$ cat src/rtl/stdcore_rfifo_lvl_pkg.sv
// rtl/stdcore_rfifo_lvl_pkg.sv - shared helpers for the level-reporting registered-output FIFO
package stdcore_rfifo_lvl_pkg;

   function automatic int clog2(input int v);
      int r;
      r = 0;
      while ((1 << r) < v) r++;
      return r;
   endfunction

   function automatic bit params_ok(input int depth, input int pre, input int aw);
      return (depth >= 1) && (pre >= 0) && (pre < depth) &&
             ((longint'(1) << aw) > longint'(depth));
   endfunction

endpackage

$ cat src/rtl/stdcore_rfifo_mem.sv
// rtl/stdcore_rfifo_mem.sv - flop-based circular buffer with non-power-of-two pointer wrap
module stdcore_rfifo_mem
   import stdcore_rfifo_lvl_pkg::*;
#(
   parameter int DW = 8,
   parameter int N  = 3,
   parameter int AW = 9
) (
   input  logic          clk,
   input  logic          clr,
   input  logic          wr,
   input  logic [DW-1:0] wdata,
   input  logic          rd,
   output logic [DW-1:0] rdata,
   output logic [AW-1:0] cnt
);

   localparam int PW    = (N > 1) ? clog2(N) : 1;
   localparam int SLOTS = 1 << PW;

   // Slots beyond N exist only so the pointer width indexes the array exactly.
   logic [DW-1:0] mem [SLOTS];
   logic [PW-1:0] wptr;
   logic [PW-1:0] rptr;

   function automatic logic [PW-1:0] nxt(input logic [PW-1:0] ptr);
      return (ptr == PW'(N - 1)) ? '0 : ptr + PW'(1);
   endfunction

   always_ff @(posedge clk) begin
      if (clr) begin
         wptr <= '0;
         rptr <= '0;
         cnt  <= '0;
      end else begin
         if (wr) wptr <= nxt(wptr);
         if (rd) rptr <= nxt(rptr);
         cnt <= cnt + AW'(wr) - AW'(rd);
      end
   end

   always_ff @(posedge clk) begin
      if (wr) mem[wptr] <= wdata;
   end

   assign rdata = mem[rptr];

endmodule

$ cat src/rtl/stdcore_rfifo_lvl.sv
// rtl/stdcore_rfifo_lvl.sv - registered-output val/rdy FIFO with level, flush and early-ready flags
module stdcore_rfifo_lvl
   import stdcore_rfifo_lvl_pkg::*;
#(
   parameter int DW     = 8,
   parameter int DEPTH  = 4,
   parameter int PRE    = 0,
   parameter int AFULL  = 3,
   parameter int AEMPTY = 1,
   parameter int AW     = 9
) (
   input  logic          clk,
   input  logic          rst,
   input  logic          flush,
   input  logic [DW-1:0] p,
   input  logic          p_val,
   output logic          p_rdy,
   output logic          p_prdy,
   output logic [DW-1:0] c,
   output logic          c_val,
   input  logic          c_rdy,
   output logic [AW-1:0] lvl,
   output logic          afull,
   output logic          aempty
);

   logic          push;
   logic          pop;
   logic          load_c;
   logic          buf_empty;
   logic          buf_rd;
   logic          buf_wr;
   logic [DW-1:0] buf_head;
   logic [AW-1:0] buf_cnt;

   // All flags decode registered lvl only; nothing passes through from c_rdy.
   assign p_rdy  = lvl < AW'(DEPTH);
   assign p_prdy = (AW'(DEPTH) - lvl) > AW'(PRE);
   assign afull  = lvl >= AW'(AFULL);
   assign aempty = lvl <= AW'(AEMPTY);

   always_comb begin
      push      = p_val & p_rdy;
      pop       = c_val & c_rdy;
      load_c    = ~c_val | pop;
      buf_empty = (buf_cnt == '0);
      buf_rd    = load_c & ~buf_empty;
      buf_wr    = push & ~(load_c & buf_empty);
   end

   generate
      if (DEPTH > 1) begin : g_buf
         stdcore_rfifo_mem #(
            .DW (DW),
            .N  (DEPTH - 1),
            .AW (AW)
         ) u_mem (
            .clk   (clk),
            .clr   (rst | flush),
            .wr    (buf_wr),
            .wdata (p),
            .rd    (buf_rd),
            .rdata (buf_head),
            .cnt   (buf_cnt)
         );
      end else begin : g_nobuf
         logic unused_buf;
         assign buf_head   = '0;
         assign buf_cnt    = '0;
         assign unused_buf = buf_wr ^ buf_rd;
      end
   endgenerate

   always_ff @(posedge clk) begin
      if (rst) begin
         c     <= '0;
         c_val <= 1'b0;
         lvl   <= '0;
      end else if (flush) begin
         c_val <= 1'b0;
         lvl   <= '0;
      end else begin
         lvl <= lvl + AW'(push) - AW'(pop);
         // Buffer head outranks the incoming word so older data leaves first.
         if (load_c) begin
            if (!buf_empty) begin
               c     <= buf_head;
               c_val <= 1'b1;
            end else if (push) begin
               c     <= p;
               c_val <= 1'b1;
            end else begin
               c_val <= 1'b0;
            end
         end
      end
   end

   always_ff @(posedge clk) begin
      if (!rst) assert (lvl <= AW'(DEPTH) && params_ok(DEPTH, PRE, AW)) else $stop;
   end

endmodule

$ cat config.mk
export PLATFORM = asap7
export DESIGN_NAME = stdcore_rfifo_lvl
export DESIGN_NICKNAME = d
export VERILOG_FILES = /design/src/rtl/stdcore_rfifo_lvl_pkg.sv /design/src/rtl/stdcore_rfifo_mem.sv /design/src/rtl/stdcore_rfifo_lvl.sv
export SDC_FILE = /design/constraint.sdc
export NUM_CORES = 1
export LEC_CHECK = 0
export BUFFER_PORTS_ARGS = -buffer_cell BUFx3_ASAP7_75t_R
export CORE_MARGIN = 1
export CORE_UTILIZATION = 35
export CORNER = BC
export DETAILED_ROUTE_END_ITERATION = 6
export PLACE_DENSITY = 0.51
export RECOVER_POWER = 100
export REMOVE_ABC_BUFFERS = 1
export SLEW_MARGIN = 10
export SYNTH_ARGS = -nofsm -noshare
export SYNTH_HDL_FRONTEND = slang
export SYNTH_SLANG_ARGS = --single-unit
$ cat constraint.sdc
# times in ps, capacitances in fF
create_clock -name clk -period 600 [get_ports clk]
set_input_delay 120 -clock clk [delete_from_list [all_inputs] [get_ports clk]]
set_output_delay 120 -clock clk [all_outputs]
set_load 10 [all_outputs]
# Yosys cells after proc, flatten, opt, wreduce, memory -nomap -nowiden
# Memories as Yosys holds them, arrays and structs flattened. A register that Yosys moved wholly into a read port is not among the register bits.
# Cells that the tools add are included.
totals:
  ff_bits: 31
  elab_cells: 45
  ram_bits: 32
  memories: 1
  output_inout_bits: 22
mem_list:
  columns: ["memory", "depth", "word_bits", "rd", "rd_ports_with_merged_regs", "write_ports", "line", "rtl"]
  rows:
  - ["g_buf.u_mem.mem", 4, 8, 1, 1, 1, "stdcore_rfifo_mem.sv:22", "logic [DW-1:0] mem [SLOTS];"]
op_classes:
  n_reduce_logical: 3
  bitwise: 11
  n_mux: 10
  magnitude_cmp: 4
  eq_ne: 3
  n_addsub: 7
ops:
  columns: ["operator", "n"]
  rows:
  - ["adder 9 x 1 -> 9 bit", 2]
  - ["subtractor 9 x 1 -> 9 bit", 2]
  - ["2-to-1 mux 8 bit", 2]
  - [">= comparator 9 x 2 -> 1 bit, second input constant", 1]
  - ["greater-than comparator 9 x 1 -> 1 bit, second input constant", 1]
  - ["<= comparator 9 x 1 -> 1 bit, second input constant", 1]
  - ["zero test 9 bit", 1]
  - ["less-than comparator 9 x 3 -> 1 bit, second input constant", 1]
  - ["subtractor 3 x 9 -> 9 bit, first input constant", 1]
  - ["2-to-1 mux 2 bit", 4]
  - ["bitwise AND 1 bit", 5]
  - ["adder 2 x 1 -> 2 bit, second input constant", 2]
  - ["equality test 2 bit, second input constant", 2]
  - ["2-to-1 mux 1 bit", 4]
  - ["inverter 1 bit", 4]
  - ["AND reduction 3 bit", 1]
  - ["inequality test 2 bit, second input constant", 1]
  - ["OR 1 bit", 2]
  - ["OR reduction 2 bit", 1]

# Longest topological paths before layout
# Gate-level depths: netlist of the first run.
logic_depth:
  ltp_word: 7
  depth_mapped: 15
  mapped_depth_nobuf: 12

# Modules after synthesis
# A second synthesis of the first run with hierarchy kept.
hier_totals:
  hier_cells: 454
  hier_area_um2: 55.433
by_module_without_submodules:
  columns: ["mod", "instances", "area_per_inst_um2", "cells_each", "seq_area_each_um2"]
  rows:
  - ["stdcore_rfifo_mem", 1, 34.438, 275, 13.705]
  - ["stdcore_rfifo_lvl", 1, 20.995, 179, 5.249]

# Worst setup path before layout of the first run
# No wires, ideal clock.
synth_timing:
  kind: "input to register"
  from: "input p_val"
  to: "register lvl[8]"
  n_path_buf: 1
  required_ps: 584.9
  slack_ps: 242.7
  cell_stages: 12
  arrival_ps: 342.3
  path_cell_list: "AND3x1 BUFx6f OR3x1 AND2x2 NOR2x1 FAx1 OR2x2 AO21x1 AO21x1 AO22x1 XNOR2x2 AND2x2"
synth_via:
  elab_chain_len: 3
synth_lines:
  columns: ["item", "line", "rtl"]
  rows:
  - ["start, declared", "stdcore_rfifo_lvl.sv:16", "input logic p_val,"]
  - ["bitwise AND 1 bit", "stdcore_rfifo_lvl.sv:43", "push = p_val & p_rdy;"]
  - ["adder 9 x 1 -> 9 bit", "stdcore_rfifo_lvl.sv:83", "lvl <= lvl + AW'(push) - AW'(pop);"]
  - ["subtractor 9 x 1 -> 9 bit", "stdcore_rfifo_lvl.sv:83", null]
  - ["end signal, assigned", "stdcore_rfifo_lvl.sv:83", null]
  - ["end, declared", "stdcore_rfifo_lvl.sv:22", "output logic [AW-1:0] lvl,"]
# Every way passes these cells.
# A chain may end at the register's enable or synchronous reset.

# Worst setup path after layout of the first run
layout_timing:
  from: "register g_buf.u_mem.cnt[3]"
  to: "register g_buf.u_mem.cnt[8]"
layout_via:
  elab_chain_len: 6
layout_lines:
  columns: ["item", "line", "rtl"]
  rows:
  - ["start, declared", "stdcore_rfifo_mem.sv:15", "output logic [AW-1:0] cnt"]
  - ["start signal, assigned", "stdcore_rfifo_mem.sv:38", "cnt <= cnt + AW'(wr) - AW'(rd);"]
  - ["zero test 9 bit", "stdcore_rfifo_lvl.sv:46", "buf_empty = (buf_cnt == '0);"]
  - ["bitwise AND 1 bit", "stdcore_rfifo_lvl.sv:48", "buf_wr = push & ~(load_c & buf_empty);"]
  - ["inverter 1 bit", "stdcore_rfifo_lvl.sv:48", null]
  - ["bitwise AND 1 bit", "stdcore_rfifo_lvl.sv:48", null]
  - ["adder 9 x 1 -> 9 bit", "stdcore_rfifo_mem.sv:38", null]
  - ["subtractor 9 x 1 -> 9 bit (*)", "stdcore_rfifo_mem.sv:38", null]
# Every way passes the cells marked *; elsewhere a longest branch is shown, timed or not.

==> impl_metrics.json, run 1 <==
{
  "start_util_pct": 35.5,
  "fin_worst_skew_ps": 3.67,
  "synth_flop_cell": "DFFHQNx1",
  "synth_area_leaders": "DFFHQNx1 36%, NAND2x1 10%, OA21x2 9.7%",
  "p_int_uw": 610,
  "synth.most_common_cell": "DFFHQNx1",
  "grt_start_max_net_pins": 33,
  "p_sw_share_pct": 38.5,
  "postCtsSetupBuffers": 0,
  "cts_made_buffers": 9,
  "finalHoldViolations": 0,
  "synth-compound-area-share_pct": 22.0,
  "clk_latency_ps": 48,
  "clkPwrFrac_pct": 12.2,
  "max_freq_mhz": 2700,
  "drtIter0Drc": 39,
  "combinationalPowerShare_pct": 56.2,
  "relSlewSlack_pct": 39.1,
  "synth_comb_area_leader": "simple AND/OR/NAND/NOR gates",
  "yosys.area_share.simple_pct": 24.0,
  "postCtsHoldBufs": 0,
  "irDropWorstVdd_uv": 3060,
  "grt-ovfl-total": 0,
  "synthArstFlopShare_pct": 0,
  "crit_path_end_kind": "flop",
  "coreArea_sq_um": 148,
  "routedWlPerCell_microns": 1.77,
  "syn_inst": 406,
  "avgSynthCellArea_sq_um": 0.130,
  "grtUsageTotal_pct": 5.64,
  "p_switching_uw": 382,
  "drt-pass1-iter-count": 2,
  "die_w_microns": 14.3,
  "cts-resized-gates": 0,
  "path_class": "flop to flop",
  "tightest_slew_ps": 195,
  "synthAdderAreaFrac_pct": 0.776,
  "ys_top_cells_by_count": "65 x DFFHQNx1, 60 x NAND2x1, 50 x OA21x2",
  "power.density_nw_per_um2": 17700,
  "grt_pass1_vias": 3163,
  "io_buffer_count": 34,
  "dpl.hpwl_microns": 621,
  "h-tree-depth": 3,
  "synthToLayoutAreaGrowth_pct": 6.32,
  "fin_crit_sh_pct": 61.7,
  "max-cap-violations": 0,
  "drive_gt1_share_pct": 40.0,
  "gp_routability_congestion": 0.506,
  "synth_top_area_share_pct": 36.0,
  "clk_pin_slew_worst_paths_ps": 16,
  "pwr-share-seq_pct": 31.6,
  "dr_total_vias": 3348,
  "viasPerCell": 6.46,
  "status": "completed",
  "die-area_sq_um": 203,
  "remaining_drc_errors": 0,
  "worst_hold_slack_ps": 45.6,
  "yosysTopAreaCell": "DFFHQNx1",
  "cts_buffer_depth": 2,
  "synth-seq-cells": 65,
  "worstPathArrival_ps": 409,
  "rsz0062_at_grt": "false",
  "num-nets-final": 440,
  "io_pins": 35,
  "postRouteAntennaNets": 0,
  "antennaDiodeCount": 0,
  "path_max_fanout": 10,
  "synth-seq-area-share_pct": 36.0,
  "slew_violations": 0,
  "hold_path.class": "flop to flop",
  "netlist_area_sq_um": 52.6,
  "required_ps": 639,
  "fin_tns_setup_ps": 0,
  "ys_warn_count": 1,
  "clock-sinks": 65,
  "rows": 45,
  "postRouteWirelength_microns": 919,
  "root_buffer": "BUFx4",
  "power.leakage_nw": 36.0,
  "cp-start-kind": "flop",
  "yosys.area_share.xor_xnor_pct": 7.01,
  "layout_min_cycle_time_ps": 370,
  "setup_violations": 0,
  "num-fill-cells": 756,
  "die_y_microns": 14.3,
  "cts_tree": "built",
  "yosysUniqueCellTypes": 33,
  "grt_pass1_wl_mm": 1.47
}
cell usage in the layout (no fill, tap or decap), types with 3 or more instances in the layout:
cell and count:
OAI21x1 4, AND3x1 11, BUFx3 12, NOR2x1 15, OR3x1 9, DFFHQNx1 65
AO22x1 3, OR2x2 3, NAND2x1 60, NAND3x1 4, AND2x2 17, INVx1 48
OA21x2 50, AND4x1 6, BUFx4 9, XNOR2x2 22, BUFx2 23, OA211x2 28
OR4x1 6, AO21x1 17
final timing paths:
path	cells past startpoint	startpoint	slack (ps)	endpoint
hold / removal	2	g_buf.u_mem.mem[3][4]	46	g_buf.u_mem.mem[3][4]
setup reg to reg	11	g_buf.u_mem.cnt[3]	230	g_buf.u_mem.cnt[8]
setup / recovery	11	g_buf.u_mem.cnt[3]	230	g_buf.u_mem.cnt[8]
hold reg to reg	2	g_buf.u_mem.mem[3][4]	46	g_buf.u_mem.mem[3][4]
cell type report:
class	count	area (sq um)	area share [%]
Timing Repair Buffer	34	2.65	4.74
Multi-Input combinational cell	266	27.9	49.9
Clock inverter	2	0.146	0.261
Inverter	49	2.16	3.86
Sequential cell	65	19.0	33.9
Tap cell	90	2.62	4.69
Clock buffer	12	1.46	2.61
through the flow:
step           std cells  setup WS, ps  utilization (%)  power [mW]  cell area, sq um
2_1_floorplan        380           239                -       0.816              49.4
3_3_place_gp         504           218             37.1       0.892              55.0
3_5_place_dp         504           214             37.1       0.893              55.0
4_1_cts              518           241             38.2        1.01              56.6
5_1_grt              518           217             37.7        1.03              55.9
6_report             518           230             37.7       0.992              55.9
critical path, stage by stage, from the launching register on:
cell	delay, ps
DFFHQNx1	60
AND4x1	42
AND3x1	48
NOR2x1	35
XOR2x2	35
NOR2x1	10
FAx1	37
AO21x1	25
AO21x1	18
AO21x1	15
XNOR2x2	21
AND2x2	14
registers in the layout (all words and copies together) (netlist names), named ones only:
name	count
c	8
g_buf.u_mem.mem	32
g_buf.u_mem.cnt	9
g_buf.u_mem.rptr	2
lvl	9
c_val	1
g_buf.u_mem.wptr	2
per-layer routing:
metal / GRT usage (%) / routed length [microns]
M5: 2.83 / 36
M4: 1.51 / 40
M6: 0 / 0
M2: 13.2 / 427
M3: 10.2 / 415
M7: 0 / 0
power groups by stage:
stage                     clock (mW)  combinational [mW]  sequential [mW]
after floorplan                    0               0.502            0.314
after global placement             0               0.571            0.321
after detailed placement           0               0.572            0.321
after CTS                      0.123               0.574            0.315
after global routing           0.128               0.581            0.318
final                          0.121               0.558            0.313
cell families after synthesis:
group | Yosys count
buf+inv | 75
compound gates | 107
simple gates | 134
flops | 65
fa+ha+maj | 2
xor+xnor | 23
(Power assumes the default switching activity.)
==> run 2, diff against run 1 <==
==> constraint.sdc (replaced) <==
# times in ps, capacitances in fF
create_clock -name clk -period 352 [get_ports clk]
set_input_delay 70.4 -clock clk [delete_from_list [all_inputs] [get_ports clk]]
set_output_delay 70.4 -clock clk [all_outputs]
set_load 10 [all_outputs]
==> impl_metrics.json, run 2 (synthesis gave the netlist of run 1 again) <==
{
  "die-area_sq_um": 203,
  "cp_top_family": "simple AND/OR/NAND/NOR gates",
  "die_w_microns": 14.3,
  "grt-ovfl-total": 0,
  "max_flop_register": "g_buf.u_mem.mem",
  "tightest_slew_ps": 121,
  "clk_latency_ps": 46,
  "r2r_start": "lvl[7]",
  "power.density_nw_per_um2": 30100,
  "layout_common_cells": "65 x DFFHQNx1, 60 x NAND2x1, 50 x OA21x2",
  "finalHoldViolations": 0,
  "postRouteAntennaNets": 0,
  "crit_buf_inv": 0,
  "ff2ff_setup_slack_ps": 28,
  "setup_violations": 0,
  "max-cap-violations": 0,
  "power.leakage_nw": 38.0,
  "viasPerCell": 6.36,
  "largest_reg_flops": 32,
  "layout_min_cycle_time_ps": 324,
  "io_buffer_count": 34,
  "mostFrequentLayoutCell": "DFFHQNx1",
  "relSlewSlack_pct": 62.1,
  "max_freq_mhz": 3090,
  "h-tree-depth": 3,
  "cp-start-kind": "flop",
  "grt_pass1_wl_mm": 1.52,
  "cts_made_buffers": 9,
  "postCtsSetupBuffers": 0,
  "cts_buffer_depth": 2,
  "gp_routability_congestion": 0.505,
  "irDropWorstVdd_uv": 4400,
  "path_max_fanout": 5,
  "cp_cell_sequence": "AND4x1 -> AND3x1 -> OR3x1 -> AND2x2 -> NOR2x1 -> FAx1 -> OR2x2 -> AO21x1 -> AO31x2 -> AO22x1 -> XNOR2x2 -> AND2x2",
  "hold_path.class": "input pin to flop",
  "num-fill-cells": 778,
  "fin_tns_setup_ps": 0,
  "drtIter0Drc": 80,
  "clk_pin_slew_worst_paths_ps": 17,
  "path_class": "flop to flop",
  "grt_start_max_net_pins": 20,
  "start_util_pct": 35.5,
  "antennaDiodeCount": 0,
  "io_pins": 35,
  "cp-startpoint": "lvl[7]",
  "coreArea_sq_um": 148,
  "root_buffer": "BUFx4",
  "slew_violations": 0,
  "max_stage_delay_ps": 50,
  "worstPathArrival_ps": 364,
  "num-nets-final": 455,
  "critPathMostFrequentCell": "AND2x2",
  "grtUsageTotal_pct": 5.84,
  "cts-resized-gates": 0,
  "path_depth": 12,
  "die_y_microns": 14.3,
  "drive_gt1_share_pct": 41.9,
  "dr_total_vias": 3397,
  "top_regs": "g_buf.u_mem.mem x32, g_buf.u_mem.cnt x9, lvl x9",
  "routedWlPerCell_microns": 1.76,
  "clock-sinks": 65,
  "endpoint": "lvl[8]",
  "dpl.hpwl_microns": 659,
  "rsz0062_at_grt": "false",
  "r2r-end": "lvl[8]",
  "postCtsHoldBufs": 0,
  "remaining_drc_errors": 0,
  "fin_crit_sh_pct": 92.1,
  "drt-pass1-iter-count": 3,
  "rows": 45,
  "synthToLayoutAreaGrowth_pct": 9.06,
  "crit_path_end_kind": "flop",
  "postRouteWirelength_microns": 938,
  "fin_worst_skew_ps": 2.74,
  "power_mw": 1.73,
  "grt_pass1_vias": 3269,
  "slowest_stage": "DFFHQNx1",
  "cts_tree": "built",
  "required_ps": 392,
  "rr_worst_depth": 12,
  "status": "completed"
}
-- run 2: report_power, final --
group          switching [mW]  internal (mW)  leakage [nW]
Sequential             0.0751          0.439          9.64
Clock                   0.101          0.118          1.41
Combinational           0.480          0.514          26.9
-- run 2: per-layer routing --
| layer | wire [microns] | part of all wire, % | GRT usage, % | vias to the layer above |
|---|---|---|---|---|
| M1 | - | - | - | 1410 |
| M2 | 429 | 46 | 13.5 | 1843 |
| M3 | 429 | 46 | 10.9 | 112 |
| M4 | 42 | 4.5 | 1.41 | 32 |
| M5 | 36 | 3.8 | 2.87 | 0 |
| M6 | 0 | 0 | 0 | 0 |
| M7 | 0 | 0 | 0 | - |
-- run 2: how the worst min path moves through the flow --
stage	cells past startpoint	slack, ps	endpoint	startpoint
after floorplan	2	44	g_buf.u_mem.mem[2][0]	g_buf.u_mem.mem[2][0]
after global placement	2	45	g_buf.u_mem.mem[2][1]	g_buf.u_mem.mem[2][1]
after detailed placement	2	45	g_buf.u_mem.mem[2][1]	g_buf.u_mem.mem[2][1]
after CTS	2	39	g_buf.u_mem.mem[3][5]	p[5]
after global routing	2	37	g_buf.u_mem.mem[3][5]	p[5]
final	2	40	g_buf.u_mem.mem[0][7]	p[7]
-- run 2: cell type report --
cell class              count  area (sq um)  area share [%]
clock buffers              14          1.69            2.95
clock inverters             1        0.0729           0.127
inverters                  49          2.14            3.74
multi-input cells         266          27.9            48.7
flip-flops and latches     65          19.0            33.0
well taps                  90          2.62            4.57
repair buffers             49          3.95            6.89
-- run 2: stage by stage --
stage          cell area (sq um)  hold WS [ps]  utilization [%]  std cells  setup WS, ps
2_1_floorplan               49.4          44.1                -        380          12.0
3_3_place_gp                56.3          44.9             38.0        519          28.8
3_5_place_dp                56.3          44.7             38.0        519          22.6
4_1_cts                     58.1          38.5             39.2        534          28.1
5_1_grt                     57.4          37.0             38.7        534          17.8
6_report                    57.4          40.3             38.7        534          27.9
==> run 3, diff against run 2 <==
--- a/config.mk
+++ b/config.mk
@@ -10,6 +10,7 @@
 export CORE_UTILIZATION = 35
 export CORNER = BC
 export DETAILED_ROUTE_END_ITERATION = 6
+export MAX_ROUTING_LAYER = M5
 export PLACE_DENSITY = 0.51
 export RECOVER_POWER = 100
 export REMOVE_ABC_BUFFERS = 1
==> constraint.sdc (replaced) <==
# times in ps, capacitances in fF
create_clock -name clk -period 352 [get_ports clk]
set_input_delay 17.6 -clock clk [delete_from_list [all_inputs] [get_ports clk]]
set_output_delay 17.6 -clock clk [all_outputs]
set_load 10 [all_outputs]
==> impl_metrics.json, run 3 (synthesis gave the netlist of run 1 again) <==
{
  "top_regs": "g_buf.u_mem.mem x32, g_buf.u_mem.cnt x9, lvl x9",
  "fin_worst_skew_ps": 2.69,
  "max_freq_mhz": 3090,
  "grtUsageTotal_pct": 7.65,
  "hold_path_depth": 3,
  "fin_area_sq_um": 58.5,
  "combinationalPowerShare_pct": 57.7,
  "tightest_slew_ps": 122,
  "multi_input_area_sq_um": 27.9,
  "root_buffer": "BUFx4",
  "pwr-share-seq_pct": 29.8,
  "ff2ff_setup_slack_ps": 29,
  "grt_pass1_wl_mm": 1.53,
  "p_int_mw": 1.07,
  "drt-pass1-iter-count": 3,
  "postRouteWirelength_microns": 955,
  "power.leakage_nw": 38.6,
  "antennaDiodeCount": 0,
  "dpl.hpwl_microns": 651,
  "num-nets-final": 471,
  "crit_path_end_kind": "flop",
  "status": "completed",
  "path_max_fanout": 5,
  "finalHoldViolations": 0,
  "num-fill-cells": 760,
  "drtIter0Drc": 43,
  "irDropWorstVdd_uv": 5310,
  "relSlewSlack_pct": 61.9,
  "rr_worst_depth": 12,
  "max-cap-violations": 0,
  "power.density_nw_per_um2": 29500,
  "clkPwrFrac_pct": 12.6,
  "r2r-end": "lvl[8]",
  "start_util_pct": 35.5,
  "clk_latency_ps": 46,
  "clock-sinks": 65,
  "p_sw_share_pct": 38.0,
  "mostFrequentLayoutCell": "DFFHQNx1",
  "io_buffer_count": 34,
  "placed_area_sq_um": 56.2,
  "cts_made_buffers": 9,
  "path_class": "flop to flop",
  "min_from": "flush",
  "routedWlPerCell_microns": 1.74,
  "layout_min_cycle_time_ps": 323,
  "hold_end": "g_buf.u_mem.cnt[1]",
  "rsz0062_at_grt": "false",
  "cts-resized-gates": 0,
  "ff_latch_area_sq_um": 19.0,
  "rows": 45,
  "pre_cts_slack_ps": 23.4,
  "fin_crit_sh_pct": 91.9,
  "drive_gt1_share_pct": 43.9,
  "viasPerCell": 6.26,
  "cts_tree": "built",
  "postRouteAntennaNets": 0,
  "fin_ws_ps": 28.6,
  "layout_common_cells": "65 x DFFHQNx1, 60 x NAND2x1, 50 x OA21x2",
  "largest_reg_flops": 32,
  "hold_path.class": "input pin to flop",
  "grt_pass1_vias": 3169,
  "synthToLayoutAreaGrowth_pct": 11.3,
  "clk_pin_slew_worst_paths_ps": 15,
  "grt_start_max_net_pins": 33,
  "remaining_drc_errors": 0,
  "p_switching_uw": 656,
  "cts_buffer_depth": 2,
  "setup_violations": 0,
  "worstPathArrival_ps": 363,
  "dr_total_vias": 3442,
  "grt-ovfl-total": 0,
  "die-area_sq_um": 203,
  "max_flop_register": "g_buf.u_mem.mem",
  "h-tree-depth": 3,
  "die_y_microns": 14.3,
  "cp-start-kind": "flop",
  "io_pins": 35,
  "coreArea_sq_um": 148,
  "fin_tns_setup_ps": 0,
  "required_ps": 392,
  "r2r_start": "lvl[7]",
  "gp_routability_congestion": 0.554,
  "die_w_microns": 14.3,
  "slew_violations": 0
}
==> run 3: final cells by class <==
class	instances	share of cell area [%]
Timing Repair Buffer	65	8.72
Tap cell	90	4.48
Inverter	49	3.66
Clock inverter	1	0.125
Clock buffer	14	2.89
Sequential cell	65	32.4
Multi-Input combinational cell	266	47.7
==> run 3: critical path, cell delays in order, from the launching register on <==
cell      delay (ps)
DFFHQNx1          50
AND4x1            34
AND3x1            30
OR3x1             22
AND2x2            19
NOR2x1            10
FAx1              33
OR2x2             24
AO21x1            22
AO31x2            18
AO22x1            17
XNOR2x2           21
AND2x2            14
==> run 3: what timing repair did <==
action                                  in CTS  in global routing
setup buffers                                0                  0
endpoints found under the setup margin       0                  0
hold buffers                                17                  0
endpoints found under the hold margin       32                  0
==> run 3: worst max-delay path by stage <==
stage,startpoint,endpoint,slack [ps]
after floorplan,lvl[2],lvl[8],12
after global placement,lvl[7],lvl[8],29
after detailed placement,lvl[7],lvl[8],23
after CTS,lvl[7],lvl[8],28
after global routing,lvl[7],lvl[8],19
final,lvl[7],lvl[8],29
==> run 3: per-stage QoR <==
step                hold slack [ps]  power, mW  std cells  utilization [%]
floorplan                      23.2       1.39        380                -
global placement               37.8       1.54        518             37.9
detailed placement             37.8       1.55        518             37.9
CTS                           0.469       1.76        550             39.9
global route                  0.662       1.79        550             39.5
finish                         2.29       1.73        550             39.5
==> run 3: routing by layer <==
metal  track usage, %  up-vias  wire length, microns
M1                  -     1441                     -
M2               13.9     1865                   447
M3               10.7      101                   432
M4               1.40       35                    37
M5               2.91        0                    38
M6                  -        0                     0
M7                  -        -                     0
==> run 3: power groups by stage <==
stage	combinational (mW)	clock, mW	sequential [mW]
2_1_floorplan	0.855	0	0.536
3_3_place_gp	1.02	0	0.526
3_5_place_dp	1.02	0	0.527
4_1_cts	1.03	0.221	0.516
5_1_grt	1.04	0.230	0.520
6_report	0.997	0.217	0.514
